This run uses the ASAP7 PDK with modified .lib files. The gates' delay, capacitance and power values were changed, so the results differ from those of the original ASAP7. The other PDK files (.lef, .gds, wire RC) are unchanged.

<file path="src/rtl/mac_axis_bridge.sv">
// MAC external-FIFO write port to AXI4-Stream bridge with packet tracking.
// Damaged packets close with tuser=1 on their tlast beat.
`timescale 1ns/1ps
module mac_axis_bridge #(
   parameter int unsigned DATA_W    = 8,
   parameter int unsigned DEPTH     = 16,
   parameter logic [7:0]  TID_VAL   = 8'd0,
   parameter logic [7:0]  TDEST_VAL = 8'd0
) (
   input  logic                     clk,
   input  logic                     rst,
   input  logic [DATA_W-1:0]        i_data,
   input  logic                     i_data_start,
   input  logic                     i_data_end,
   input  logic                     i_overflow,
   input  logic                     i_wr,
   output logic [DATA_W-1:0]        axis_tdata,
   output logic [DATA_W/8-1:0]      axis_tkeep,
   output logic [7:0]               axis_tid,
   output logic [7:0]               axis_tdest,
   output logic                     axis_tvalid,
   output logic                     axis_tlast,
   output logic                     axis_tuser,
   input  logic                     axis_tready,
   output logic [$clog2(DEPTH):0]   o_level,
   output logic [15:0]              o_drop_cnt
);

   localparam int unsigned AW = $clog2(DEPTH);
   localparam int unsigned EW = DATA_W + 2;

   typedef enum logic {StIdle, StOpen} state_t;

   state_t        r_state, w_state_nxt;
   logic          r_err, w_err_nxt;
   logic          r_term_pend, w_term_pend_nxt;
   logic [EW-1:0] r_mem [DEPTH];
   logic [AW-1:0] r_wptr, r_rptr;
   logic [AW:0]   r_level;
   logic [15:0]   r_drop_cnt;
   logic          w_valid, w_pop, w_space, w_push, w_drop;
   logic [EW-1:0] w_push_entry, w_head;

   assign w_valid = |r_level;
   assign w_pop   = w_valid & axis_tready;
   // Level can only reach DEPTH, so its MSB alone flags full.
   assign w_space = ~r_level[AW] | w_pop;

   always_ff @(posedge clk or negedge rst) begin
      if (!rst) begin
         r_state     <= StIdle;
         r_err       <= 1'b0;
         r_term_pend <= 1'b0;
         r_wptr      <= '0;
         r_rptr      <= '0;
         r_level     <= '0;
         r_drop_cnt  <= '0;
      end else begin
         r_state     <= w_state_nxt;
         r_err       <= w_err_nxt;
         r_term_pend <= w_term_pend_nxt;
         if (w_push) r_wptr <= r_wptr + 1'b1;
         if (w_pop)  r_rptr <= r_rptr + 1'b1;
         if (w_push && !w_pop)      r_level <= r_level + 1'b1;
         else if (!w_push && w_pop) r_level <= r_level - 1'b1;
         if (w_drop && (r_drop_cnt != 16'hFFFF)) r_drop_cnt <= r_drop_cnt + 1'b1;
      end
   end

   always_ff @(posedge clk) begin
      if (w_push) r_mem[r_wptr] <= w_push_entry;
   end

   always_comb begin
      w_state_nxt     = r_state;
      w_err_nxt       = r_err;
      w_term_pend_nxt = r_term_pend;
      w_push          = 1'b0;
      w_push_entry    = '0;
      w_drop          = 1'b0;
      if (r_term_pend) begin
         // Terminator owns the write slot; any input beat this cycle is lost.
         w_drop = i_wr;
         if (w_space) begin
            w_push          = 1'b1;
            w_push_entry    = {{DATA_W{1'b0}}, 2'b11};
            w_term_pend_nxt = 1'b0;
            w_state_nxt     = StIdle;
            w_err_nxt       = 1'b0;
         end
      end else if (i_wr) begin
         case (r_state)
            StIdle: begin
               if (!i_data_start || !w_space) begin
                  w_drop = 1'b1;
               end else if (i_data_end) begin
                  w_push       = 1'b1;
                  w_push_entry = {i_data, 1'b1, i_overflow};
               end else begin
                  w_push       = 1'b1;
                  w_push_entry = {i_data, 2'b00};
                  w_state_nxt  = StOpen;
                  w_err_nxt    = i_overflow;
               end
            end
            StOpen: begin
               if (i_data_start) begin
                  w_drop          = 1'b1;
                  w_term_pend_nxt = 1'b1;
               end else if (!w_space) begin
                  w_drop = 1'b1;
                  if (i_data_end) w_term_pend_nxt = 1'b1;
                  else            w_err_nxt       = 1'b1;
               end else if (i_data_end) begin
                  w_push       = 1'b1;
                  w_push_entry = {i_data, 1'b1, r_err | i_overflow};
                  w_state_nxt  = StIdle;
                  w_err_nxt    = 1'b0;
               end else begin
                  w_push       = 1'b1;
                  w_push_entry = {i_data, 2'b00};
                  w_err_nxt    = r_err | i_overflow;
               end
            end
            default: w_state_nxt = StIdle;
         endcase
      end else if (r_state == StOpen && i_overflow) begin
         w_err_nxt = 1'b1;
      end
   end

   always_comb begin
      w_head      = r_mem[r_rptr];
      axis_tvalid = w_valid;
      axis_tdata  = '0;
      axis_tlast  = 1'b0;
      axis_tuser  = 1'b0;
      if (w_valid) begin
         axis_tdata = w_head[EW-1:2];
         axis_tlast = w_head[1];
         axis_tuser = w_head[0];
      end
   end

   assign axis_tkeep = '1;
   assign axis_tid   = TID_VAL;
   assign axis_tdest = TDEST_VAL;
   assign o_level    = r_level;
   assign o_drop_cnt = r_drop_cnt;

endmodule

</file>
<file path="config.mk">
export PLATFORM = asap7
export DESIGN_NAME = mac_axis_bridge
export DESIGN_NICKNAME = d
export VERILOG_FILES = /design/src/rtl/mac_axis_bridge.sv
export SDC_FILE = /design/constraint.sdc
export NUM_CORES = 1
export LEC_CHECK = 0
export ABC_CLOCK_PERIOD_IN_PS = 690
export BUFFER_PORTS_ARGS = -buffer_cell BUFx4_ASAP7_75t_R
export CORE_ASPECT_RATIO = 1.2
export CORE_UTILIZATION = 66
export CORNER = TC
export DETAILED_ROUTE_END_ITERATION = 6
export PLACE_DENSITY_LB_ADDON = 0.1
export SLEW_MARGIN = 0
export SYNTH_ARGS = -nofsm -noshare
export SYNTH_HDL_FRONTEND = slang
export SYNTH_SLANG_ARGS = --single-unit
export TC_NLDM_LIB_FILES = /design/modified/asap7sc7p5t_AO_RVT_TT_nldm_211120.lib /design/modified/asap7sc7p5t_INVBUF_RVT_TT_nldm_220122.lib /design/modified/asap7sc7p5t_OA_RVT_TT_nldm_211120.lib /design/modified/asap7sc7p5t_SIMPLE_RVT_TT_nldm_211120.lib /design/modified/asap7sc7p5t_SEQ_RVT_TT_nldm_220123.lib
</file>
<file path="constraint.sdc">
# times in ps, capacitances in fF
create_clock -name clk -period 690 [get_ports clk]
set_input_delay 103.5 -clock clk [delete_from_list [all_inputs] [get_ports clk]]
set_output_delay 103.5 -clock clk [all_outputs]
set_load 1 [all_outputs]
</file>
<file path="asap7_excerpts/config.mk">
# Some lines of asap7/config.mk
# The design's config.mk overrides what is set with ?=.
export DONT_USE_CELLS          = *x1p*_ASAP7* *xp*_ASAP7*
export DONT_USE_CELLS          += SDF* ICG*
export MIN_ROUTING_LAYER       ?= M2
export MIN_CLK_ROUTING_LAYER   ?= M4
export MAX_ROUTING_LAYER       ?= M7
</file>
<file path="asap7_excerpts/tech.lef">
# Some lines of asap7/lef/asap7_tech_1x_201209.lef
LAYER M2
  TYPE ROUTING ;
  DIRECTION HORIZONTAL ;
  WIDTH 0.018 ;
  PITCH 0.045 0.036 ;
END M2
LAYER M3
  TYPE ROUTING ;
  DIRECTION VERTICAL ;
  PITCH 0.036 ;
  WIDTH 0.018 ;
END M3
LAYER M4
  TYPE ROUTING ;
  DIRECTION HORIZONTAL ;
  PITCH 0.048 ;
  WIDTH 0.024 ;
END M4
LAYER M5
  TYPE ROUTING ;
  DIRECTION VERTICAL ;
  PITCH 0.048 ;
  WIDTH 0.024 ;
END M5
LAYER M6
  TYPE ROUTING ;
  DIRECTION HORIZONTAL ;
  PITCH 0.064 ;
  WIDTH 0.032 ;
END M6
LAYER M7
  TYPE ROUTING ;
  DIRECTION VERTICAL ;
  PITCH 0.064 ;
  WIDTH 0.032 ;
  TYPE ROUTING ;
  DIRECTION VERTICAL ;
END M7
# Some lines of asap7/lef/asap7sc7p5t_28_R_1x_220121a.lef
SITE asap7sc7p5t
  CLASS CORE ;
  SIZE 0.054 BY 0.270 ;
END asap7sc7p5t
</file>
<file path="asap7_excerpts/setRC.tcl">
# Some lines of asap7/setRC.tcl
# kohm/um and fF/um, for estimates until the routed wires are extracted.
set_layer_rc -layer M2 -resistance 4.62311E-02 -capacitance 1.84542E-01
set_layer_rc -layer M3 -resistance 3.63251E-02 -capacitance 1.53955E-01
set_layer_rc -layer M4 -resistance 2.03083E-02 -capacitance 1.89434E-01
set_layer_rc -layer M5 -resistance 1.93005E-02 -capacitance 1.71593E-01
set_layer_rc -layer M6 -resistance 1.18619E-02 -capacitance 1.76146E-01
set_layer_rc -layer M7 -resistance 1.25311E-02 -capacitance 1.47030E-01
set_wire_rc -signal -resistance 3.23151E-02 -capacitance 1.73323E-01
set_wire_rc -clock -resistance 5.13971E-02 -capacitance 1.44549E-01
</file>
<file path="asap7_excerpts/modified/cells.lib">
/* modified .lib: these are not the original PDK's values */
/* An excerpt, not the whole library; the values are the modified ones that the flow read. Cells:
   for some kinds of gate, the type with the most total area after synthesis of run 1. It also
   covers part of the worst setup path after layout of run 1. Some of that path's arcs have their
   delay table, with only the index points near the path's slews and loads. Of an arc's conditions,
   only those that set its delay on the path are kept. The other tables are samples, cut to their
   first index points. All files have the units and conditions of the first. Other cells, attributes
   and tables are omitted. */
/* /design/modified/asap7sc7p5t_AO_RVT_TT_nldm_211120.lib (modified) */
library (asap7sc7p5t_AO_RVT_TT_nldm_211120) {
  delay_model : table_lookup;
  capacitive_load_unit (1,ff);
  leakage_power_unit : "1pW";
  time_unit : "1ps";
  voltage_unit : "1V";
  nom_voltage : 0.7;
  lu_table_template (delay_template_7x7_x1) {
    variable_1 : input_net_transition;
    variable_2 : total_output_net_capacitance;
  }
  cell (AO21x1_ASAP7_75t_R) {
    area : 0.08748;
    leakage_power () {
      value : 77.6531;
    }
    pin (Y) {
      direction : output;
      function : "(A1 * A2) + (B)";
    }
    pin (A1) {
      direction : input;
      capacitance : 0.550465;
    }
    pin (A2) {
      direction : input;
      capacitance : 0.56432;
    }
    pin (B) {
      direction : input;
      capacitance : 0.56503;
    }
  }
  cell (AO32x1_ASAP7_75t_R) {
    area : 0.11664;
    pin (Y) {
      direction : output;
      function : "(A1 * A2 * A3) + (B1 * B2)";
      timing () {
        related_pin : "B2";
        timing_sense : positive_unate;
        timing_type : combinational;
        when : "(A1 * A2 * !A3 * B1)";
        cell_fall (delay_template_7x7_x1) {
          index_1 ("10, 20");
          index_2 ("0.72, 1.44, 2.88");
          values ( \
            "36.4399, 40.602, 47.5532", \
            "40.1997, 44.3755, 51.3286" \
          );
        }
      }
    }
    pin (A1) {
      direction : input;
      capacitance : 0.497375;
    }
    pin (A2) {
      direction : input;
      capacitance : 0.412703;
    }
    pin (A3) {
      direction : input;
      capacitance : 0.460674;
    }
    pin (B1) {
      direction : input;
      capacitance : 0.43862;
    }
    pin (B2) {
      direction : input;
      capacitance : 0.397122;
    }
  }
}
/* /design/modified/asap7sc7p5t_INVBUF_RVT_TT_nldm_220122.lib (modified) */
library (asap7sc7p5t_INVBUF_RVT_TT_nldm_211120) {
  lu_table_template (delay_template_7x7_x1) {
    variable_1 : input_net_transition;
    variable_2 : total_output_net_capacitance;
  }
  cell (BUFx2_ASAP7_75t_R) {
    area : 0.0729;
    leakage_power () {
      value : 111.869;
    }
    pin (Y) {
      direction : output;
      function : "A";
    }
    pin (A) {
      direction : input;
      capacitance : 0.427423;
    }
  }
  cell (BUFx4_ASAP7_75t_R) {
    area : 0.10206;
    pin (Y) {
      direction : output;
      function : "A";
      timing () {
        related_pin : "A";
        timing_sense : positive_unate;
        timing_type : combinational;
        cell_fall (delay_template_7x7_x1) {
          index_1 ("10, 20");
          index_2 ("2.88, 5.76");
          values ( \
            "43.5148, 49.1701", \
            "49.0971, 54.7719" \
          );
        }
      }
    }
    pin (A) {
      direction : input;
      capacitance : 0.431001;
    }
  }
  cell (INVx1_ASAP7_75t_R) {
    area : 0.04374;
    leakage_power () {
      value : 54.7399;
    }
    pin (Y) {
      direction : output;
      function : "!A";
      timing () {
        related_pin : "A";
        timing_sense : negative_unate;
        timing_type : combinational;
        cell_rise (delay_template_7x7_x1) {
          index_1 ("5, 10");
          index_2 ("0.72, 1.44, 2.88");
          values ( \
            "7.04529, 10.0381, 15.887", \
            "8.87335, 11.8482, 17.6592" \
          );
        }
      }
    }
    pin (A) {
      direction : input;
      capacitance : 0.551736;
    }
  }
}
/* /design/modified/asap7sc7p5t_OA_RVT_TT_nldm_211120.lib (modified) */
library (asap7sc7p5t_OA_RVT_TT_nldm_211120) {
  lu_table_template (delay_template_7x7_x1) {
    variable_1 : input_net_transition;
    variable_2 : total_output_net_capacitance;
  }
  power_lut_template (power_template_7x7_x1) {
    variable_1 : input_transition_time;
    variable_2 : total_output_net_capacitance;
  }
  cell (OA211x2_ASAP7_75t_R) {
    area : 0.11664;
    pin (Y) {
      direction : output;
      function : "(A1 * B * C) + (A2 * B * C)";
      timing () {
        related_pin : "B";
        timing_sense : positive_unate;
        timing_type : combinational;
        when : "(A1 * A2 * C)";
        cell_fall (delay_template_7x7_x1) {
          index_1 ("10, 20, 40");
          index_2 ("1.44, 2.88");
          values ( \
            "51.2012, 56.8206", \
            "55.7888, 61.381", \
            "66.3416, 71.8599" \
          );
        }
      }
    }
    pin (A1) {
      direction : input;
      capacitance : 0.31726;
    }
    pin (A2) {
      direction : input;
      capacitance : 0.33599;
    }
    pin (B) {
      direction : input;
      capacitance : 0.255978;
    }
    pin (C) {
      direction : input;
      capacitance : 0.262895;
    }
  }
  cell (OA21x2_ASAP7_75t_R) {
    area : 0.10206;
    leakage_power () {
      value : 133.367;
    }
    pin (Y) {
      direction : output;
      function : "(A1 * B) + (A2 * B)";
      internal_power () {
        related_pin : "B";
        when : "(!A1 * A2)";
        rise_power (power_template_7x7_x1) {
          index_1 ("5, 10");
          index_2 ("1.44, 2.88, 5.76");
          values ( \
            "0.188795, 0.197919, 0.207175", \
            "0.18477, 0.193619, 0.203112" \
          );
        }
      }
    }
    pin (A1) {
      direction : input;
      capacitance : 0.360545;
    }
    pin (A2) {
      direction : input;
      capacitance : 0.380179;
    }
    pin (B) {
      direction : input;
      capacitance : 0.372225;
    }
  }
}
/* /design/modified/asap7sc7p5t_SIMPLE_RVT_TT_nldm_211120.lib (modified) */
library (asap7sc7p5t_SIMPLE_RVT_TT_nldm_211120) {
  lu_table_template (delay_template_7x7_x1) {
    variable_1 : input_net_transition;
    variable_2 : total_output_net_capacitance;
  }
  power_lut_template (power_template_7x7_x1) {
    variable_1 : input_transition_time;
    variable_2 : total_output_net_capacitance;
  }
  cell (AND2x2_ASAP7_75t_R) {
    area : 0.08748;
    leakage_power () {
      value : 92.8673;
    }
    pin (Y) {
      direction : output;
      function : "(A * B)";
      timing () {
        related_pin : "A";
        timing_sense : positive_unate;
        timing_type : combinational;
        cell_rise (delay_template_7x7_x1) {
          index_1 ("5, 10, 20");
          index_2 ("1.44, 2.88, 5.76");
          values ( \
            "19.8178, 23.4722, 29.8214", \
            "21.0531, 24.6965, 31.0701", \
            "23.4076, 27.0447, 33.402" \
          );
        }
      }
    }
    pin (A) {
      direction : input;
      capacitance : 0.352828;
    }
    pin (B) {
      direction : input;
      capacitance : 0.384215;
    }
  }
  cell (FAx1_ASAP7_75t_R) {
    area : 0.20412;
    leakage_power () {
      value : 176.117;
    }
    pin (CON) {
      direction : output;
      function : "(!A * !B) + (!A * !CI) + (!B * !CI)";
      timing () {
        related_pin : "A";
        timing_sense : negative_unate;
        timing_type : combinational;
        cell_rise (delay_template_7x7_x1) {
          index_1 ("5, 10, 20");
          index_2 ("0.72, 1.44, 2.88");
          values ( \
            "22.7323, 29.4007, 42.6646", \
            "24.6258, 31.3579, 44.6055", \
            "28.014, 34.7377, 48.0381" \
          );
        }
      }
    }
    pin (SN) {
      direction : output;
      function : "(A * B * !CI) + (A * !B * CI) + (!A * B * CI) + (!A * !B * !CI)";
    }
    pin (A) {
      direction : input;
      capacitance : 1.18752;
    }
    pin (B) {
      direction : input;
      capacitance : 1.29786;
    }
    pin (CI) {
      direction : input;
      capacitance : 0.971399;
    }
  }
  cell (NAND2x1_ASAP7_75t_R) {
    area : 0.08748;
    leakage_power () {
      value : 71.1637;
    }
    pin (Y) {
      direction : output;
      function : "(!A) + (!B)";
      timing () {
        related_pin : "A";
        timing_sense : negative_unate;
        timing_type : combinational;
        cell_fall (delay_template_7x7_x1) {
          index_1 ("10, 20, 40");
          index_2 ("0.72, 1.44, 2.88");
          values ( \
            "13.8354, 17.1767, 23.7196", \
            "16.6996, 20.6312, 27.6127", \
            "20.7592, 25.6053, 33.7661" \
          );
        }
      }
      internal_power () {
        related_pin : "B";
        rise_power (power_template_7x7_x1) {
          index_1 ("5, 10, 20");
          index_2 ("0.72, 1.44, 2.88");
          values ( \
            "0.292781, 0.304428, 0.313861", \
            "0.281263, 0.290388, 0.300943", \
            "0.269869, 0.276812, 0.287329" \
          );
        }
      }
    }
    pin (A) {
      direction : input;
      capacitance : 0.643619;
    }
    pin (B) {
      direction : input;
      capacitance : 0.643715;
    }
  }
  cell (NOR2x1_ASAP7_75t_R) {
    area : 0.08748;
    leakage_power () {
      value : 93.5516;
    }
    pin (Y) {
      direction : output;
      function : "(!A * !B)";
      timing () {
        related_pin : "A";
        timing_sense : negative_unate;
        timing_type : combinational;
        cell_rise (delay_template_7x7_x1) {
          index_1 ("5, 10");
          index_2 ("0.72, 1.44, 2.88");
          values ( \
            "11.6802, 15.211, 22.1669", \
            "13.5724, 17.1312, 24.1233" \
          );
        }
      }
    }
    pin (A) {
      direction : input;
      capacitance : 0.931265;
    }
    pin (B) {
      direction : input;
      capacitance : 0.945977;
    }
  }
  cell (OR3x1_ASAP7_75t_R) {
    area : 0.08748;
    leakage_power () {
      value : 101.75;
    }
    pin (Y) {
      direction : output;
      function : "(A) + (B) + (C)";
      timing () {
        related_pin : "C";
        timing_sense : positive_unate;
        timing_type : combinational;
        cell_fall (delay_template_7x7_x1) {
          index_1 ("5, 10, 20");
          index_2 ("1.44, 2.88");
          values ( \
            "56.7643, 67.4591", \
            "58.8074, 69.5178", \
            "62.5577, 73.2238" \
          );
        }
      }
    }
    pin (A) {
      direction : input;
      capacitance : 0.390396;
    }
    pin (B) {
      direction : input;
      capacitance : 0.365021;
    }
    pin (C) {
      direction : input;
      capacitance : 0.36521;
    }
  }
  cell (TIEHIx1_ASAP7_75t_R) {
    area : 0.04374;
    leakage_power () {
      value : 0.955748;
    }
    pin (H) {
      direction : output;
      function : "1";
    }
  }
  cell (XNOR2x2_ASAP7_75t_R) {
    area : 0.16038;
    leakage_power () {
      value : 163.211;
    }
    pin (Y) {
      direction : output;
      function : "(A * B) + (!A * !B)";
      timing () {
        related_pin : "A";
        timing_sense : positive_unate;
        timing_type : combinational;
        when : "B";
        cell_rise (delay_template_7x7_x1) {
          index_1 ("5, 10");
          index_2 ("1.44, 2.88, 5.76");
          values ( \
            "29.9411, 34.9941, 43.6717", \
            "31.5197, 36.5721, 45.2514" \
          );
        }
      }
    }
    pin (A) {
      direction : input;
      capacitance : 0.690585;
    }
    pin (B) {
      direction : input;
      capacitance : 0.667647;
    }
  }
}
/* /design/modified/asap7sc7p5t_SEQ_RVT_TT_nldm_220123.lib (modified) */
library (asap7sc7p5t_SEQ_RVT_TT_nldm_220123) {
  lu_table_template (delay_template_7x7) {
    variable_1 : input_net_transition;
    variable_2 : total_output_net_capacitance;
  }
  power_lut_template (passive_power_template_7x1) {
    variable_1 : input_transition_time;
  }
  cell (DFFASRHQNx1_ASAP7_75t_R) {
    area : 0.37908;
    pin (QN) {
      direction : output;
      function : "IQN";
      timing () {
        related_pin : "CLK";
        timing_sense : non_unate;
        timing_type : rising_edge;
        cell_rise (delay_template_7x7) {
          index_1 ("20, 40");
          index_2 ("0.72, 1.44");
          values ( \
            "86.8038, 94.8152", \
            "95.3956, 103.383" \
          );
        }
      }
    }
    pin (CLK) {
      direction : input;
      capacitance : 0.356432;
    }
    pin (D) {
      direction : input;
      capacitance : 0.432493;
    }
    pin (RESETN) {
      direction : input;
      capacitance : 0.569638;
    }
    pin (SETN) {
      direction : input;
      capacitance : 0.831176;
    }
    ff (IQN,IQNN) {
      clear : "!SETN";
      clocked_on : "CLK";
      next_state : "!D";
      preset : "!RESETN";
    }
  }
  cell (DFFHQNx1_ASAP7_75t_R) {
    area : 0.2916;
    leakage_power () {
      value : 218.25;
    }
    pin (QN) {
      direction : output;
      function : "IQN";
    }
    pin (CLK) {
      direction : input;
      capacitance : 0.365547;
      internal_power () {
        when : "(!D * !QN)";
        fall_power (passive_power_template_7x1) {
          index_1 ("5, 10");
          values ( \
            "0.619744, 0.616037" \
          );
        }
      }
    }
    pin (D) {
      direction : input;
      capacitance : 0.430293;
    }
    ff (IQN,IQNN) {
      clocked_on : "CLK";
      next_state : "!D";
    }
  }
}
</file>
Results with the modified .lib:
# Use of the excerpt's cells after synthesis of run 1
# synth_cell_usage
cell_type,count,total_area_um2
DFFHQNx1,160,46.656
OA21x2,191,19.493
NAND2x1,197,17.234
DFFASRHQNx1,32,12.131
BUFx2,150,10.935
AND2x2,61,5.336
AO21x1,55,4.811
OA211x2,32,3.732
XNOR2x2,21,3.368
INVx1,72,3.149
OR3x1,22,1.925
AO32x1,14,1.633
NOR2x1,11,0.962
FAx1,1,0.204
TIEHIx1,1,0.044
types not in the excerpt (19),201,22.249
all cells,1221,153.863

# Slew, load and delay along the final worst setup path of run 1
# Loads are pin plus wire capacitance. Wire resistance can move a delay away from a plain table lookup.
# layout_launch
kind,register to output
launch_clock_arrival_ps,130.2
# layout_path_arcs
cell_type,arc,edge_in_out,wire_delay_in_ps,input_slew_ps,load_fF,cell_delay_ps,out_arrival_ps
DFFASRHQNx1,CLK->QN,rise->rise,0.0,26.0,1.09,93.5,223.7
BUFx6f,A->Y,rise->rise,0.1,34.7,8.12,42.7,266.4
BUFx12f,A->Y,rise->rise,0.7,27.0,14.32,38.6,305.7
NAND2x1,A->Y,rise->fall,3.8,29.6,0.30,16.1,325.6
OA211x2,B->Y,fall->fall,0.0,18.9,0.93,53.3,378.9
OR3x1,C->Y,fall->fall,0.1,19.7,1.83,65.1,444.2
OA21x2,B->Y,fall->fall,0.6,40.1,0.50,36.7,481.5
AO32x1,B2->Y,fall->fall,0.1,11.3,0.98,38.4,520.0
BUFx4,A->Y,fall->fall,0.1,18.4,1.29,45.0,565.1
# layout_path_end
arrival_time_ps,565.3
required_ps,586.5
setup_slack_ps,21.2

Results with the modified .lib:
==> results of run 1 <==
layout by cell type, fill, tap and decap left out, types with 9 or more instances in the layout:
cell         count
NAND2x1        197
OA21x2         191
DFFHQNx1       160
INVx1           70
AND2x2          61
AO21x1          55
BUFx4           48
OAI21x1         35
TIEHIx1         33
OA211x2         32
DFFASRHQNx1     32
OR3x1           22
XNOR2x2         21
OR4x1           17
BUFx10          17
TIELOx1         16
AO32x1          14
NOR2x1          11
BUFx3           11
AND3x1           9
flip-flops by register name, indices dropped and copies added, names as in the netlist:
signal and count:
r_wptr 4, r_err 1, r_mem 160, r_rptr 4, r_term_pend 1, r_state 1, o_drop_cnt 16, o_level 5
repair_timing:
item                                   4_1_cts  5_1_grt
endpoints found under the hold margin       32       15
cloned                                       0        4
hold buffers                                 1        1
resized for setup                            3        9
setup endpoints to repair                   10        9
setup buffers                                1        3
worst min path at each step:
stage | end | cells after the start
floorplan | o_drop_cnt[0] | 0
global placement | o_drop_cnt[15] | 1
detailed placement | o_drop_cnt[15] | 1
CTS | o_drop_cnt[9] | 2
global route | r_term_pend | 2
finish | r_term_pend | 2
cell families after synthesis:
group | synth area share, %
AOI/OAI and AO/OA | 22.8
DFF | 38.2
xor gates and xnor gates | 2.41
and+or+nand+nor | 19.3
buffers and inverters | 17.1
other | 0.0569
adders and majority gates | 0.218
stage by stage:
| stage | hold slack, ps | util (%) | cell area [µm²] | setup slack [ps] | power [mW] |
|---|---|---|---|---|---|
| after floorplan | 70.9 | - | 156 | 213 | 1.88 |
| after global placement | 94.9 | 62.5 | 143 | 116 | 1.70 |
| after detailed placement | 95.3 | 62.5 | 143 | 109 | 1.70 |
| after CTS | 1.02 | 65.3 | 149 | 2.97 | 2.00 |
| after global routing | 9.31 | 65.9 | 151 | 0.408 | 2.10 |
| final | 17.5 | 65.9 | 151 | 21.2 | 2.03 |
per-layer routing:
| layer | global-route usage, % | up-vias | part of all wire, % |
|---|---|---|---|
| M1 | - | 3537 | - |
| M2 | 26.5 | 5115 | 40 |
| M3 | 21.9 | 459 | 49 |
| M4 | 2.52 | 57 | 8.7 |
| M5 | 2.47 | 0 | 2.0 |
| M6 | 0 | 0 | 0 |
| M7 | 0 | - | 0 |
area by class of cell:
cell class              instances  share of cell area [%]
repair buffers                 72                    5.34
clock inverters                12                    1.38
clock buffers                  19                    2.66
well taps                     122                    2.36
flip-flops and latches        192                    39.1
multi-input cells             695                    45.7
inverters                      72                    2.11
tie cells                      49                    1.42
critical path, stage by stage (launching register included):
cell and delay, ps:
DFFASRHQNx1 93, BUFx6f 43, BUFx12f 39, NAND2x1 16, OA211x2 53, OR3x1 65
OA21x2 37, AO32x1 38, BUFx4 45
power by group through the flow:
stage               Sequential, mW  Clock [mW]  Combinational [mW]
floorplan                    0.754           0                1.12
global placement             0.779           0               0.921
detailed placement           0.779           0               0.926
CTS                          0.761       0.307               0.934
global route                 0.772       0.318                1.01
finish                       0.761       0.306               0.966
==> qor.yml, run 1 <==
pwr:
  leakage_nw: 102
  powerDensity_mw_per_mm2: 13500
  p_int_mw: 1.50
  p_comb_share_pct: 47.5
  p_switching_uw: 531
  vdd_drop_max_mv: 4.58
  clockPowerShare_pct: 15.1
  swShare_pct: 26.1
  seq_power_share_pct: 37.4
finish:
  antenna_cells: 0
  fin_nets: 1115
  fillers: 1235
  final_cells: 1233
  seqCellArea_um2: 58.8
  area_growth_pct: -2.17
  multi_input_area_um2: 68.7
  drive_gt1_share_pct: 37.6
detailed_routing:
  wl_per_cell_um: 2.20
  drtIter0Drc: 256
  drcViolationCount: 0
  wl_m2_um: 1080
  postRouteAntennaNets: 0
  drt_wl_total_um: 2710
  dr.pass1.iters: 3
  vias_per_cell: 7.44
  m4RoutedLength_um: 235
  vias: 9168
  routed-wl-m3_um: 1340
timing:
  slew_violations: 0
  finalCritPeriodShare_pct: 96.9
  skew_ps: 11.6
  timing.fmax_mhz: 1500
  worst_pin_slew_ps: 274
  slew-limit-headroom_pct: 14.5
  hold_viol_final: 0
  rsz0062_at_grt: "no"
  tns_ps: 0
  post-route-min-period_ps: 669
  setup_viol: 0
synth:
  syn_area_um2: 154
  yosys.area.top_type: "DFFHQNx1"
  async_reset_ff_share_pct: 16.7
  synth_common_cells: "197 x NAND2x1, 191 x OA21x2, 160 x DFFHQNx1"
  ys_warn_count: 1
  seq_area_frac_synth_pct: 38.2
  yosysUniqueCellTypes: 34
  avgSynthCellArea_um2: 0.126
  ys.flop_type: "DFFHQNx1"
  synth_top_cell_area_share_pct: 30.3
  ys_seq_elements: 192
  synthTopCellsByArea: "DFFHQNx1 30%, OA21x2 13%, NAND2x1 11%, DFFASRHQNx1 7.9%, BUFx2 7.1%"
  synth_cells: 1221
  yosysMostFrequentCell: "NAND2x1"
setup_path:
  r2r_end: "r_mem[15][8]"
  startpoint: "r_rptr[0]"
  crit_path_start_kind: "flop"
  crit_end: "axis_tlast"
  arrival_ps: 565
  reg2reg_depth: 5
  worstSetupEndpointType: "primary output"
  rrSetupSlack_ps: 107
  worst-path-max-fanout: 19
  critPathKind: "reg -> out"
  r2r_start: "o_level[4]"
  required_ps: 587
clock_tree:
  cts_buffers: 17
  htree_levels: 4
  cts-root-buf: "BUFx4"
  cts_tree: "done"
  clk_latency_ps: 135
  clk_path_buf_depth: 2
  cts_sinks: 192
  path_clk_slew_ps: 29
placed_design:
  hpwlAfterDp_um: 1680
  port_buffers: 46
  dp_cells: 1192
  gp_congestion: 0.562
floorplanning:
  start_util_pct: 67.3
  die_x_um: 15.9
  die_area_um2: 298
  row_count: 61
  pin_count: 64
  core_um2: 229
  die_h_um: 18.7
grt:
  grt-ovfl-total: 0
  grt_pass1_vias: 8083
  track_usage_pct: 10.9
  grt_max_degree: 79
  grt_pass1_wl_um: 4100
outcome:
  outcome: "completed"
worst_hold_path:
  hp-start: "i_wr"
  hold_class: "in -> reg"
run:
  cap_violations: 0
(Power assumes the default switching activity.)
==> inputs of run 2 (changes only) <==
- ABC_CLOCK_PERIOD_IN_PS: 690 -> 580
- CAP_MARGIN: default -> 20
- CORE_UTILIZATION: 66 -> 56
- clock period: 690 -> 580 ps (I/O delays scaled with it)
Results with the modified .lib:
==> run 2 against run 1 <==
Net effect:
- core utilization down 8.5 points
- sequential cell count unchanged
- final area up 2.3%
- the run now ends with negative setup slack unresolved
- sequential share of layout area down 0.87 points
==> qor.yml, run 2 (same netlist as run 1, synthesis figures left out) <==
outcome:
  outcome: "complete, but fails checks"
  violations: "negative setup slack"
pwr:
  leakage_nw: 107
  powerDensity_mw_per_mm2: 16400
  vdd_drop_max_mv: 4.48
  total_power_mw: 2.52
finish:
  antenna_cells: 0
  layout_commonest_cell: "NAND2x1"
  drive_gt1_share_pct: 39.3
  largest_reg_flops: 160
  multi_input_area_um2: 68.9
  fillers: 1467
  seqCellArea_um2: 58.8
  area_growth_pct: 0.0565
  fin_nets: 1139
  largest-register: "r_mem"
  final_cell_mix: "194 x NAND2x1, 191 x OA21x2, 160 x DFFHQNx1, 70 x INVx1, 61 x AND2x2"
  final_util_pct: 57.3
grt:
  track_usage_pct: 10.1
  grt-ovfl-total: 0
  grt_pass1_wl_um: 4420
  grt_max_degree: 33
  grt_pass1_vias: 8120
floorplanning:
  row_count: 66
  die_x_um: 17.1
  die_area_um2: 345
  start_util_pct: 57.3
  pin_count: 64
  core_um2: 268
  die_h_um: 20.2
setup_path:
  crit_top_cell: "BUFx6f"
  cp_cell_sequence: "BUFx6f -> BUFx6f -> NAND2x1 -> OA211x2 -> OR3x1 -> OA21x2 -> AO32x1 -> BUFx4"
  slowest_delay_ps: 92
  crit_slowest_cell: "DFFASRHQNx1"
  worstSetupEndpointType: "primary output"
  crit_path_start_kind: "flop"
  worst-path-max-fanout: 9
  critPathKind: "reg -> out"
  arrival_ps: 563
  path_buf_inv: 3
  required_ps: 493
  cpLargestDelayFamily: "buffers and inverters"
placed_design:
  hpwlAfterDp_um: 1790
  port_buffers: 46
  gp_congestion: 0.549
timing:
  rsz0062_at_grt: "yes"
  finalCritPeriodShare_pct: 112
  skew_ps: 8.98
  setup_viol: 10
  worst_pin_slew_ps: 179
  slew_violations: 0
  hold_viol_final: 0
  fin_ws_ps: -70.2
  slew-limit-headroom_pct: 44.0
  post-route-min-period_ps: 650
  tns_ps: -638
  whs_ps: 9.67
  timing.fmax_mhz: 1540
detailed_routing:
  wl_per_cell_um: 2.27
  vias_per_cell: 7.25
  vias: 9192
  drcViolationCount: 0
  drtIter0Drc: 135
  drt_wl_total_um: 2880
  dr.pass1.iters: 4
  postRouteAntennaNets: 0
clock_tree:
  cts_sinks: 192
  clk_path_buf_depth: 2
  htree_levels: 4
  clk_latency_ps: 132
  path_clk_slew_ps: 26
  cts_buffers: 17
  cts_tree: "done"
  cts-root-buf: "BUFx4"
run:
  cap_violations: 0
worst_hold_path:
  hold_class: "in -> reg"
## run 2: cell count changes in the layout (fill, tap and decap cells not counted), moves of 3 or more
cell / change
NAND2x1: -3
BUFx3: +17
BUFx12f: +6
NAND2x2: +3
INVx5: +3
BUFx4: -4
BUFx6f: +7
## run 2: final timing paths
check                                    start              to  slack [ps]  cells past startpoint
worst max-delay path                 r_rptr[0]   axis_tdata[3]         -70                      8
worst min-delay path               axis_tready      o_level[4]          10                      3
worst max register to register      o_level[4]    r_mem[11][0]          58                      6
worst min register to register  o_drop_cnt[15]  o_drop_cnt[15]          95                      1
max in group asynchronous                  rst   o_drop_cnt[3]         494                      3
min in group asynchronous                  rst  o_drop_cnt[15]          27                      3
## run 2: routing by layer
metal	GRT usage, %	wire (µm)	part of all wire [%]	up-vias
M7	0	0	0	-
M6	0	0	0	0
M5	1.97	51	1.8	0
M4	1.95	176	6.1	57
M3	20.8	1460	51	388
M2	24.5	1190	41	5161
M1	-	-	-	3586
## run 2: cell type report
type	count	area share, %
inverter	72	2.06
sequential	192	38.2
clock buffer	20	2.79
tap	132	2.50
timing repair buffer	96	7.22
multi-input combinational	695	44.8
tie	49	1.39
clock inverter	12	1.08
## run 2: what timing repair did
| action | in CTS | in global routing |
|---|---|---|
| setup endpoints to repair | 10 | 10 |
| cloned | 8 | 0 |
| pin swaps | 8 | 0 |
| hold buffers | 3 | 0 |
| resized for setup | 40 | 2 |
| hold endpoints to repair | 33 | 0 |
| setup buffers | 8 | 0 |
## run 2: report_power, final
part	total (mW)	internal [mW]	switching, mW
Sequential	0.905	0.783	0.121
Combinational	1.23	0.837	0.396
Clock	0.382	0.248	0.134
## run 2: per-stage QoR
stage / instance area [µm²] / cells / worst slack [ps]
final: 154 / 1268 / -70.2
after CTS: 154 / 1268 / -72.0
after global routing: 154 / 1268 / -88.9
after detailed placement: 144 / 1217 / 51.9
after global placement: 144 / 1217 / 57.4
after floorplan: 156 / 1268 / 106
## run 2: worst reg2reg max path: cells and delay by family (launching register included)
kind	cells	stage delay [ps]
flops	1	117
compound gates	2	88
simple gates	3	230
buf+inv	1	65
==> inputs of run 3 (changes only) <==
- ABC_CLOCK_PERIOD_IN_PS: 580 -> 770
- CORE_UTILIZATION: 56 -> 66
- SKIP_CTS_REPAIR_TIMING: default -> 1
- clock period: 580 -> 770 ps (I/O delays scaled with it)
Results with the modified .lib:
==> run 3 against run 2 <==
Net effect:
- the run now ends clean
- worst hold slack better by 1.6 ps
- via count down 2.3%
- power down 29%
- wire length down 9.6%
- sequential power down 25%
- register-to-register slack better by 120 ps
- combinational power down 32%
- cell count down 3.9%
- critical path depth down 1
- final area down 3.9%
- largest cell class unchanged
- clock power down 25%
==> qor.yml, run 3 (same netlist as run 1, synthesis figures left out) <==
outcome:
  outcome: "completed"
pwr:
  total_power_mw: 1.80
  seq_power_share_pct: 37.9
  powerDensity_mw_per_mm2: 12200
  leakage_nw: 98.7
  p_comb_share_pct: 46.2
  clockPowerShare_pct: 15.9
  swShare_pct: 25.8
  p_int_mw: 1.34
  vdd_drop_max_mv: 4.17
  p_switching_uw: 465
detailed_routing:
  dr.pass1.iters: 4
  vias: 8977
  drtIter0Drc: 165
  vias_per_cell: 7.37
  drt_wl_total_um: 2600
  drcViolationCount: 0
  wl_per_cell_um: 2.14
  postRouteAntennaNets: 0
finish:
  seqCellArea_um2: 58.8
  final_cell_mix: "197 x NAND2x1, 191 x OA21x2, 160 x DFFHQNx1, 71 x INVx1, 61 x AND2x2"
  layout_commonest_cell: "NAND2x1"
  antenna_cells: 0
  fillers: 1244
  drive_gt1_share_pct: 36.7
  area_growth_pct: -3.84
  multi_input_area_um2: 68.7
  fin_nets: 1099
  largest-register: "r_mem"
  final_area_um2: 148
  largest_reg_flops: 160
  final_cells: 1218
clock_tree:
  cts_tree: "done"
  clk_path_buf_depth: 2
  htree_levels: 4
  cts_sinks: 192
  cts-root-buf: "BUFx4"
  path_clk_slew_ps: 28
  cts_buffers: 17
  clk_latency_ps: 132
grt:
  grtUsagem4_pct: 2.49
  globalRoutem3Util_pct: 22.4
  grt-ovfl-total: 0
  grt-busiest-layer: "M2"
  grt_pass1_vias: 8078
  grt_max_degree: 115
  track_usage_pct: 10.8
  grt_pass1_wl_um: 4100
  groute.layer.m2.usage_pct: 26.1
placed_design:
  gp_congestion: 0.542
  dp_cells: 1185
  postPlaceCellArea_um2: 142
  hpwlAfterDp_um: 1660
  port_buffers: 46
floorplanning:
  die_area_um2: 298
  row_count: 61
  die_h_um: 18.7
  die_x_um: 15.9
  pin_count: 64
  core_um2: 229
  start_util_pct: 67.3
setup_path:
  reg2reg_depth: 5
  rrSetupSlack_ps: 177
  worst-path-max-fanout: 114
  r2r_end: "r_mem[5][4]"
  critPathKind: "reg -> out"
  worstSetupEndpointType: "primary output"
  arrival_ps: 620
  required_ps: 655
  r2r_start: "o_level[4]"
  crit_path_start_kind: "flop"
timing:
  slew_violations: 0
  hold_viol_final: 0
  timing.fmax_mhz: 1360
  finalCritPeriodShare_pct: 95.5
  rsz0062_at_grt: "no"
  worst_pin_slew_ps: 283
  skew_ps: 11.0
  whs_ps: 11.3
  tns_ps: 0
  setup_viol: 0
  post-route-min-period_ps: 736
  slew-limit-headroom_pct: 11.6
run:
  cap_violations: 0
worst_hold_path:
  hold_class: "in -> async"
[run 3: cell count changes in the layout (fill, tap and decap cells not counted), moves of 2 or more]
cell | previous run | this run
BUFx3 | 28 | 6
BUFx6f | 13 | 3
BUFx12f | 7 | 0
BUFx4 | 44 | 47
NAND2x1 | 194 | 197
NAND2x2 | 3 | 0
BUFx16f | 1 | 3
CKINVDCx5p33 | 0 | 2
CKINVDCx6p67 | 2 | 0
INVx5 | 4 | 2
[run 3: how the worst max path moves through the flow]
stage,start,end,slack (ps)
6_report,r_rptr[0],axis_tuser,34
5_1_grt,r_rptr[0],axis_tdata[6],12
4_1_cts,r_rptr[1],axis_tuser,32
3_5_place_dp,axis_tready,r_mem[14][1],168
3_3_place_gp,axis_tready,r_mem[15][4],173
2_1_floorplan,axis_tready,o_level[3],281
[run 3: cell type report]
| class | instances | share of cell area [%] |
|---|---|---|
| timing repair buffer | 56 | 3.87 |
| sequential | 192 | 39.7 |
| clock inverter | 10 | 0.916 |
| clock buffer | 22 | 3.03 |
| multi-input combinational | 695 | 46.5 |
| tie | 49 | 1.45 |
| tap | 122 | 2.40 |
| inverter | 72 | 2.14 |
[run 3: critical path, cell delays in order (launching register included)]
cell         delay, ps
DFFASRHQNx1        103
BUFx6f             106
NAND2x1             25
OA211x2             62
OR3x1               57
OA21x2              35
AO32x1              41
BUFx4               44
[run 3: metal layers]
| layer | routed length (µm) | part of all wire, % |
|---|---|---|
| M2 | 1050 | 40 |
| M3 | 1310 | 50 |
| M4 | 208 | 8.0 |
| M5 | 40 | 1.5 |
| M6 | 0 | 0 |
| M7 | 0 | 0 |
[run 3: metrics by stage]
stage,utilization (%),setup slack (ps)
after floorplan,-,281
after global placement,62.1,173
after detailed placement,62.1,168
after CTS,64.7,31.8
after global routing,64.7,11.7
final,64.7,34.3
[run 3: power groups by stage]
stage	combinational [mW]	clock (mW)	sequential (mW)
2_1_floorplan	1.01	0	0.675
3_3_place_gp	0.825	0	0.695
3_5_place_dp	0.831	0	0.695
4_1_cts	0.833	0.287	0.681
5_1_grt	0.870	0.296	0.691
6_report	0.832	0.286	0.681
